File: src/rtl/seq_detector_param.sv
// -----------------------------------------------------------------------------
// seq_detector_param
//   Serial sequence detector. Shifts in one bit per qualified clock and emits a
//   registered one-cycle pulse whenever the last SEQ_LEN accepted bits equal the
//   programmed pattern. The pattern can be reloaded at runtime. Matches may
//   overlap or not, and a saturating counter tallies the matches.
//
// Ports
//   clk          : rising-edge clock
//   reset        : synchronous, active-high reset
//   x, x_valid   : serial bit and its qualifier
//   overlap_en   : 1 = overlapping matches, 0 = each match needs fresh bits
//   cfg_load     : load cfg_pattern (MSB = first bit received); drops that x
//   cfg_pattern  : new pattern
//   cnt_clr      : clear match_count (wins over a same-cycle increment)
//   detector_out : registered match pulse
//   match_count  : saturating match count
// -----------------------------------------------------------------------------
module seq_detector_param #(
   parameter int                 SEQ_LEN = 4,
   parameter logic [SEQ_LEN-1:0] PATTERN = 4'b1011,
   parameter int                 CNT_W   = 8
) (
   input  logic               clk,
   input  logic               reset,
   input  logic               x,
   input  logic               x_valid,
   input  logic               overlap_en,
   input  logic               cfg_load,
   input  logic [SEQ_LEN-1:0] cfg_pattern,
   input  logic               cnt_clr,
   output logic               detector_out,
   output logic [CNT_W-1:0]   match_count
);

   localparam int                 FILL_W    = $clog2(SEQ_LEN + 1);
   localparam logic [FILL_W-1:0]  FILL_FULL = FILL_W'(SEQ_LEN);
   localparam logic [FILL_W:0]    FILL_CMP  = (FILL_W + 1)'(SEQ_LEN);
   localparam logic [CNT_W-1:0]   CNT_MAX   = '1;

   // Only the newest SEQ_LEN-1 bits are kept: the oldest bit of the window
   // falls off on every shift, so it never takes part in a compare.
   logic [SEQ_LEN-2:0] hist_q, hist_d;
   logic [FILL_W-1:0]  fill_q, fill_d;
   logic [SEQ_LEN-1:0] pat_q, pat_d;
   logic               det_q, det_d;
   logic [CNT_W-1:0]   cnt_q, cnt_d;

   logic [SEQ_LEN-1:0] nxt;
   logic [FILL_W:0]    fill_inc;
   logic               match;

   always_comb begin
      hist_d   = hist_q;
      fill_d   = fill_q;
      pat_d    = pat_q;
      det_d    = 1'b0;
      cnt_d    = cnt_q;
      nxt      = {hist_q, x};
      // One bit wider so fill+1 cannot wrap before the compare.
      fill_inc = {1'b0, fill_q} + (FILL_W + 1)'(1);
      match    = 1'b0;

      if (cfg_load) begin
         // The window restarts against the new pattern; x this cycle is dropped.
         pat_d  = cfg_pattern;
         fill_d = '0;
      end else if (x_valid) begin
         hist_d = nxt[SEQ_LEN-2:0];
         match  = (nxt == pat_q) && (fill_inc >= FILL_CMP);
         if (match) begin
            det_d  = 1'b1;
            if (cnt_q != CNT_MAX) cnt_d = cnt_q + CNT_W'(1);
            fill_d = overlap_en ? FILL_FULL : '0;
         end else begin
            fill_d = (fill_q == FILL_FULL) ? fill_q : fill_inc[FILL_W-1:0];
         end
      end

      if (cnt_clr) cnt_d = '0;
   end

   always_ff @(posedge clk) begin
      if (reset) begin
         hist_q <= '0;
         fill_q <= '0;
         pat_q  <= PATTERN;
         det_q  <= 1'b0;
         cnt_q  <= '0;
      end else begin
         hist_q <= hist_d;
         fill_q <= fill_d;
         pat_q  <= pat_d;
         det_q  <= det_d;
         cnt_q  <= cnt_d;
      end
   end

   assign detector_out = det_q;
   assign match_count  = cnt_q;

endmodule

File: config.mk
export PLATFORM = asap7
export DESIGN_NAME = seq_detector_param
export DESIGN_NICKNAME = d
export VERILOG_FILES = /design/src/rtl/seq_detector_param.sv
export SDC_FILE = /design/constraint.sdc
export NUM_CORES = 1
export LEC_CHECK = 0
export ABC_AREA = 0
export BUFFER_PORTS_ARGS = -buffer_cell BUFx4_ASAP7_75t_R
export CAP_MARGIN = 40
export CORE_MARGIN = 1
export CORE_UTILIZATION = 30
export CORNER = TC
export CTS_CLUSTER_SIZE = 40
export DETAILED_ROUTE_END_ITERATION = 10
export SETUP_SLACK_MARGIN = 40.0
export SYNTH_ARGS = -nofsm -noshare
export SYNTH_HDL_FRONTEND = slang
export SYNTH_SLANG_ARGS = --single-unit
File: constraint.sdc
# times in ps, capacitances in fF
create_clock -name clk -period 590 [get_ports clk]
set_clock_uncertainty 15 [all_clocks]
set_input_delay 29.5 -clock clk [delete_from_list [all_inputs] [get_ports clk]]
set_output_delay 29.5 -clock clk [all_outputs]
set_load 10 [all_outputs]
==> results.toml, run 1 <==
[yosys]
synth_warnings = 1
synth_comb_area_leader = "simple AND/OR/NAND/NOR gates"
synth_compound_area_share_pct = 19.6
syn_area_per_cell_sq_um = 0.125
synthSimpleGateAreaFrac_pct = 25.9
synth-seq-cells = 19
yosysSeqAreaShare_pct = 40.2
syn_inst = 110
async_flop_share_pct = 0
synth_fa_ha_area_share_pct = 0
netlist_area_sq_um = 13.8
ys_top_cells_by_area = "DFFHQNx1 (40%), OA211x2 (5.9%), INVx1 (5.7%), NAND2x1 (5.7%), NOR2x1 (4.4%)"
netlist.area_leader.share_pct = 40.2
yosysMostFrequentCell = "DFFHQNx1"
ys_types = 23
synth_ff_type = "DFFHQNx1"
synth_common_cells = "DFFHQNx1 (19), INVx1 (18), NAND2x1 (9), NOR2x1 (7), OA211x2 (7)"
syn_nets = 121
synth_top_area_cell = "DFFHQNx1"
synthXorXnorAreaFrac_pct = 6.03

[die]
ios = 20
core_area_sq_um = 43.7
fp-row-count = 24
die_y_um = 8.78
dieWidth_um = 8.78
initial_utilization_pct = 31.5
die-area_sq_um = 77.1

[power_and_ir_drop]
total_power_mw = 0.0669
cellPowerDensity_nw_per_um2 = 3850
p_leak_nw = 15.5
ir_drop_uv = 701

[placement]
place.port_buffers = 19
postPlaceCellArea_sq_um = 16.8
gp_congestion = 0.476
dp_cells = 173
dp_slack_ps = 276
dp_hpwl_um = 178

[critical_path]
crit_path_end_kind = "register"
startpoint = "hist_q[1]$_SDFFE_PP0P_"
crit_type = "reg -> reg"
startpoint_type = "register"
path_cells = "XOR2x1, OR4x2, OR3x1, OR5x1, AOI21x1"
critPathBufInv = 0
crit_arrival_ps = 334
cp_top_family = "simple AND/OR/NAND/NOR gates"
slowest_delay_ps = 69
slowest_stage = "DFFHQNx1"
worstReg2RegStart = "hist_q[1]$_SDFFE_PP0P_"
required_ps = 609
cp_max_fo = 8

[timing]
relSlewSlack_pct = 76.9
setup-tns-final_ps = 0
finalCriticalPeriod_ps = 315
min_period_over_period_pct = 53.3
tightest_slew_ps = 73.9
rsz0062_at_grt = "false"
hold_ws_ps = 5.32
worst_slack_ps = 275
maxSlewViolCount = 0
finalSetupViolations = 0
hold_violations = 0
clock.fmax_mhz = 3180

[final_layout]
stdcell_count = 181
multiInputGateArea_sq_um = 7.10
syn_to_final_growth_pct = 25.8
fin_area_sq_um = 17.4
layout-drive-gt1-share_pct = 37.6
fillers = 217
antenna_cells = 0
num-nets-final = 145
fin_util_pct = 39.7
register_area_sq_um = 5.54

[global_route]
grt_pass1_wl_um = 387
first_global_vias = 954
grt_max_degree = 11
grt_overflow_total = 0
grtUsageTotal_pct = 3.92

[clock_network]
cts_tree = "built"
insertion_delay_ps = 46
cts-buffers-inserted = 3
cts_max_level = 1
clkTransAtPathRegs_ps = 33
cts_hold_buf = 2
clock-sinks = 19
post-cts-setup-buffer-count = 0
clockBufferDepth = 2
root_buffer = "BUFx2"
cts_resized = 0

[drt]
drc = 0
drt-vias-per-instance = 5.28
initialDrtViolationCount = 19
vias = 956
drt-wirelength-per-cell_um = 1.19
ant_nets = 0
first_pass_iters = 2
drt_wl_total_um = 216

[hold_path]
hold_class = "in -> reg"
hold_path_startpoint = "x"

[outcome]
status = "completed"

[run]
drv_cap = 0
worst reg2reg max path: cells and delay by family (launching register included):
family                    cells  stage delay (ps)
DFF                           1               69
and+or+nand+nor               3              172
xor gates and xnor gates      1               32
AOI/OAI and AO/OA             1               15
layout by cell type, fill, tap and decap left out:
cell / n
AO21x1: 5
OA211x2: 7
XOR2x1: 1
BUFx4: 19
OR3x1: 6
OR2x2: 5
AND3x2: 1
INVx1: 18
DFFHQNx1: 19
AND3x1: 3
OR5x1: 2
NAND2x1: 9
BUFx2: 8
OA21x2: 5
AND2x2: 1
XNOR2x1: 1
OAI21x1: 5
AOI21x1: 3
XNOR2x2: 1
XOR2x2: 2
OR4x1: 4
NOR2x1: 7
OR4x2: 1
state kept, by name (all words and copies together), names as in the netlist:
name          count
detector_out      1
fill_q            3
hist_q            3
match_count       8
pat_q             4
layout make-up:
| type | instances | area share [%] |
|---|---|---|
| Inverter | 18 | 4.54 |
| Tap cell | 48 | 8.07 |
| Multi-Input combinational cell | 69 | 40.9 |
| Timing Repair Buffer | 23 | 12.9 |
| Sequential cell | 19 | 31.9 |
| Clock buffer | 4 | 1.68 |
where the power goes:
group / internal (mW) / leakage (nW) / switching, mW / total [mW]
registers: 0.0389 / 4.19 / 0.00107 / 0.0400
logic: 0.00485 / 11.0 / 0.00338 / 0.00824
clock network: 0.00693 / 0.273 / 0.0117 / 0.0187
total: 0.0507 / 15.5 / 0.0162 / 0.0669
per-layer routing:
| metal | GRT usage, % | routed length [um] | up-vias |
|---|---|---|---|
| M7 | 0 | 0 | - |
| M6 | 0 | 0 | 0 |
| M5 | 2.69 | 16 | 0 |
| M4 | 1.72 | 15 | 15 |
| M3 | 6.60 | 93 | 43 |
| M2 | 8.42 | 91 | 489 |
| M1 | - | - | 409 |
kinds of logic after synthesis:
group,Yosys count
and+or+nand+nor,39
AOI/OAI and AO/OA,25
buffers and inverters,22
DFF,19
xor gates and xnor gates,5
final timing paths:
| kind | end | slack, ps | cells past startpoint |
|---|---|---|---|
| setup reg to reg | match_count[7]$_SDFFE_PP0P_ | 275 | 5 |
| hold reg to reg | match_count[7]$_SDFFE_PP0P_ | 42 | 1 |
| hold / removal | hist_q[0]$_SDFFE_PP0P_ | 5 | 2 |
| setup / recovery | match_count[7]$_SDFFE_PP0P_ | 275 | 5 |
Note: power is estimated with default switching activity, not from simulation.
==> run 2: changes to the inputs <==
clock period = 260 ps   (was 590 ps; I/O delays follow)
==> run 2 against run 1 <==
Effect of this change: the flow now finishes with violations (negative setup slack); non-clock buffer count increased by 30; die area unchanged; cell count increased by 17%; utilization increased by 6.1 points; register-to-register slack got worse by 290 ps; first-iteration DRC count decreased by 63%; critical endpoint is now match_count[1]$_SDFFE_PP0P_.
==> results.toml, run 2 (synthesis results as in run 1) <==
[global_route]
use_m3_pct = 9.32
use_m4_pct = 2.20
first_global_vias = 1121
grt_util_m2_pct = 9.23
grt_pass1_wl_um = 457
grt_overflow_total = 0
grtUsageTotal_pct = 4.54
grt_max_degree = 12
grt_busiest_layer = "M3"

[timing]
finalSetupViolations = 7
tightest_slew_ps = 73.7
clock.fmax_mhz = 3620
finalCriticalPeriod_ps = 277
min_period_over_period_pct = 106
rsz0062_at_grt = "true"
maxSlewViolCount = 0
worst_slack_ps = -16.6
hold_violations = 0
relSlewSlack_pct = 77.0

[power_and_ir_drop]
switchingPower_mw = 0.0397
power_frac_clock_pct = 32.7
ir_drop_uv = 2480
p_leak_nw = 20.5
seqPwrFrac_pct = 52.4
pwr-share-comb_pct = 14.9
switching_share_pct = 23.1
cellPowerDensity_nw_per_um2 = 8570
total_power_mw = 0.172
p_int_mw = 0.132

[drt]
drt_wl_total_um = 252
first_pass_iters = 2
vias = 1083
route.m3.wl_um = 120
wl_m4_um = 16
drt-vias-per-instance = 5.13
routedLengthm2_um = 108
drt-wirelength-per-cell_um = 1.19
initialDrtViolationCount = 7
ant_nets = 0
drc = 0

[final_layout]
antenna_cells = 0
num-nets-final = 175
layout-drive-gt1-share_pct = 49.1
fin_area_sq_um = 20.0
layout_common_cells = "BUFx3 (20), DFFHQNx1 (19), BUFx4 (19)"
syn_to_final_growth_pct = 45.2
final_common_cell = "BUFx3"
largest_reg_flops = 8

[placement]
postPlaceCellArea_sq_um = 18.5
place.port_buffers = 19
dp_hpwl_um = 200
gp_congestion = 0.478

[clock_network]
root_buffer = "BUFx2"
insertion_delay_ps = 47
cts-buffers-inserted = 3
clockBufferDepth = 2
clock-sinks = 19
clkTransAtPathRegs_ps = 36
cts_tree = "built"
cts_max_level = 1

[critical_path]
path_cells = "XOR2x1, OR4x2, OR3x1, BUFx3, OAI21x1, OA211x2"
cp_max_fo = 5
reg2reg_slack_ps = -17
crit_path_end_kind = "register"
startpoint_type = "register"
crit_type = "reg -> reg"
crit_arrival_ps = 296
slowest_delay_ps = 66
required_ps = 280
slowest_stage = "DFFHQNx1"

[outcome]
violations = "negative setup slack"
status = "complete, but fails checks"

[die]
initial_utilization_pct = 31.5
dieWidth_um = 8.78
die-area_sq_um = 77.1
core_area_sq_um = 43.7
fp-row-count = 24
ios = 20
die_y_um = 8.78

[hold_path]
hold_class = "in -> reg"

[run]
drv_cap = 0
==> run 2: cell types whose count changed in the layout (fill, tap and decap cells not counted), sizes merged <==
cell and delta:
BUF +30
==> run 2: repair_timing <==
item,in CTS,in global routing
setup buffers,1,0
pin swaps,5,1
resized for setup,1,0
endpoints found under the hold margin,15,0
hold buffers,13,0
setup endpoints to repair,12,12
==> run 2: path summary, 6_finish.rpt <==
check / to / cells past startpoint / from
worst max register to register: match_count[1]$_SDFFE_PP0P_ / 6 / pat_q[2]$_SDFFE_PP0P_
worst max-delay path: match_count[1]$_SDFFE_PP0P_ / 6 / pat_q[2]$_SDFFE_PP0P_
worst min register to register: match_count[7]$_SDFFE_PP0P_ / 1 / match_count[7]$_SDFFE_PP0P_
worst min-delay path: fill_q[0]$_SDFFE_PP0P_ / 4 / x_valid
==> run 2: power by group through the flow <==
stage / clock [mW] / sequential (mW) / combinational, mW
final: 0.0562 / 0.0899 / 0.0256
after global placement: 0 / 0.0937 / 0.0217
after CTS: 0.0570 / 0.0899 / 0.0257
after global routing: 0.0594 / 0.0900 / 0.0268
after floorplan: 0 / 0.0943 / 0.0126
after detailed placement: 0 / 0.0938 / 0.0219
==> run 2: final cells by class <==
type                       instances  area [sq um]
fill                             250          23.7
multi-input combinational         69          7.10
sequential                        19          5.54
timing repair buffer              53          4.78
tap                               48          1.40
inverter                          18         0.787
clock buffer                       4         0.423
==> run 2: through the flow <==
stage	cells	util, %	setup TNS [ps]	hold slack [ps]	worst slack [ps]
after global routing	211	45.8	-138	0.217	-23.8
final	211	45.8	-80.9	3.03	-16.6
after CTS	211	45.8	-98.4	1.81	-18.1
after detailed placement	193	42.3	-62.0	36.0	-16.1
after floorplan	110	-	-139	10.4	-31.7
after global placement	193	42.3	-49.1	34.9	-11.4
==> run 2: critical path, delay by kind of cell, from the launching register on <==
| kind | cells | cell delay [ps] |
|---|---|---|
| compound gates | 2 | 40 |
| xor+xnor | 1 | 30 |
| buf+inv | 1 | 27 |
| flops | 1 | 66 |
| simple gates | 2 | 86 |
==> run 2: layer usage <==
metal | up-vias | share of wire [%]
M7 | - | 0
M6 | 0 | 0
M5 | 0 | 3.2
M4 | 11 | 6.3
M3 | 40 | 48
M2 | 562 | 43
M1 | 470 | -
==> run 3: changes to the inputs <==
CELL_PAD_IN_SITES_DETAIL_PLACEMENT = 1   (was not set)
CELL_PAD_IN_SITES_GLOBAL_PLACEMENT = 2   (was not set)
PLACE_DENSITY_LB_ADDON = 0.1   (was not set)
REMOVE_ABC_BUFFERS = 1   (was not set)
==> run 3 against run 2 <==
Effect of this change: the run still ends with negative setup slack unresolved; register-to-register slack improved by 3 ps; combinational power rose by 2%; utilization rose by 0.67 points; die area did not move; count of clock-buffer cells in the layout did not move; via count rose by 0.18%; final area rose by 1.5%; first-iteration DRC count rose by 14%.
==> results.toml, run 3 (synthesis results as in run 1) <==
[power_and_ir_drop]
seqPwrFrac_pct = 52.3
switchingPower_mw = 0.0394
pwr-share-comb_pct = 15.2
cellPowerDensity_nw_per_um2 = 8450
power_frac_clock_pct = 32.5
ir_drop_uv = 2220
p_leak_nw = 21.2
switching_share_pct = 23.0
p_int_mw = 0.132

[die]
dieWidth_um = 8.78
fp-row-count = 24
ios = 20
die-area_sq_um = 77.1
initial_utilization_pct = 31.5
core_area_sq_um = 43.7
die_y_um = 8.78

[drt]
ant_nets = 0
drc = 0
drt-wirelength-per-cell_um = 1.30
drt-vias-per-instance = 5.09
routedLengthm2_um = 112
vias = 1085
first_pass_iters = 2
drt_wl_total_um = 277
initialDrtViolationCount = 8
wl_m4_um = 13
route.m3.wl_um = 140

[clock_network]
root_buffer = "BUFx2"
cts_tree = "built"
clkTransAtPathRegs_ps = 36
clock-sinks = 19
cts-buffers-inserted = 3
clockBufferDepth = 2
cts_max_level = 1
insertion_delay_ps = 47

[global_route]
grt_max_degree = 12
grt_util_m2_pct = 9.40
grtUsageTotal_pct = 4.85
grt_pass1_wl_um = 463
grt_busiest_layer = "M3"
first_global_vias = 1134
grt_overflow_total = 0
use_m4_pct = 1.72
use_m3_pct = 10.1

[placement]
place.port_buffers = 19
gp_congestion = 0.481
dp_hpwl_um = 221

[timing]
maxSlewViolCount = 0
rsz0062_at_grt = "true"
min_period_over_period_pct = 105
finalSetupViolations = 9
clock.fmax_mhz = 3660
hold_ws_ps = 2.03
tightest_slew_ps = 77.8
hold_violations = 0
worst_slack_ps = -13.5
relSlewSlack_pct = 75.7
finalCriticalPeriod_ps = 273

[hold_path]
hold_class = "in -> reg"
hold_path_startpoint = "reset"

[run]
drv_cap = 0

[final_layout]
largest_reg_flops = 8
fillers = 324
layout-drive-gt1-share_pct = 50.3
syn_to_final_growth_pct = 47.4
layout_common_cells = "BUFx3 (21), DFFHQNx1 (19), BUFx4 (18)"
final_common_cell = "BUFx3"
antenna_cells = 0
num-nets-final = 177
fin_util_pct = 46.5

[critical_path]
crit_arrival_ps = 292
crit_path_end_kind = "register"
worstReg2RegStart = "hist_q[0]$_SDFFE_PP0P_"
startpoint_type = "register"
required_ps = 278
cp_max_fo = 4
startpoint = "hist_q[0]$_SDFFE_PP0P_"
crit_type = "reg -> reg"

[outcome]
violations = "negative setup slack"
status = "complete, but fails checks"
run 3: worst paths after layout:
kind	endpoint	slack, ps	cells past startpoint
worst max-delay path	match_count[7]$_SDFFE_PP0P_	-13	5
worst min-delay path	match_count[5]$_SDFFE_PP0P_	2	4
worst min register to register	match_count[7]$_SDFFE_PP0P_	43	1
worst max register to register	match_count[7]$_SDFFE_PP0P_	-13	5
run 3: power by group through the flow:
| stage | Combinational, mW | Clock [mW] | Sequential (mW) |
|---|---|---|---|
| floorplan | 0.0111 | 0 | 0.0943 |
| global placement | 0.0216 | 0 | 0.0937 |
| detailed placement | 0.0217 | 0 | 0.0938 |
| CTS | 0.0256 | 0.0574 | 0.0899 |
| global route | 0.0273 | 0.0597 | 0.0900 |
| finish | 0.0260 | 0.0559 | 0.0899 |
run 3: repair_timing:
| action | in CTS | in global routing |
|---|---|---|
| setup buffers | 2 | 2 |
| gates resized for setup | 1 | 3 |
| pin swaps | 9 | 3 |
| endpoints found under the hold margin | 15 | 1 |
| endpoints found under the setup margin | 12 | 13 |
| hold buffers | 12 | 1 |
run 3: metrics by stage:
stage | std cells | TNS [ps] | total power, mW | worst slack (ps) | instance area [sq um]
final | 213 | -65.7 | 0.172 | -13.5 | 20.3
after global routing | 213 | -123 | 0.177 | -19.1 | 20.3
after CTS | 210 | -71.8 | 0.173 | -14.2 | 20.0
after detailed placement | 192 | -68.9 | 0.116 | -16.5 | 18.5
after global placement | 192 | -47.5 | 0.115 | -12.8 | 18.5
after floorplan | 106 | -181 | 0.105 | -43.4 | 13.4
run 3: layer usage:
layer	up-vias	share of wire [%]
M4	12	4.7
M3	30	51
M1	472	-
M5	0	4.0
M7	-	0
M2	571	40
M6	0	0
run 3: area by class of cell:
type | count | area [sq um] | share of cell area, %
Multi-Input combinational cell | 69 | 7.10 | 34.9
Sequential cell | 19 | 5.54 | 27.3
Tap cell | 48 | 1.40 | 6.89
Clock buffer | 4 | 0.423 | 2.08
Inverter | 18 | 0.802 | 3.95
Timing Repair Buffer | 55 | 5.06 | 24.9
run 3: worst max-delay path, stage by stage, from the launching register on:
cell and delay (ps):
DFFHQNx1 63, XOR2x2 32, OR4x2 49, OR3x1 37
OR5x1 50, AOI21x1 15
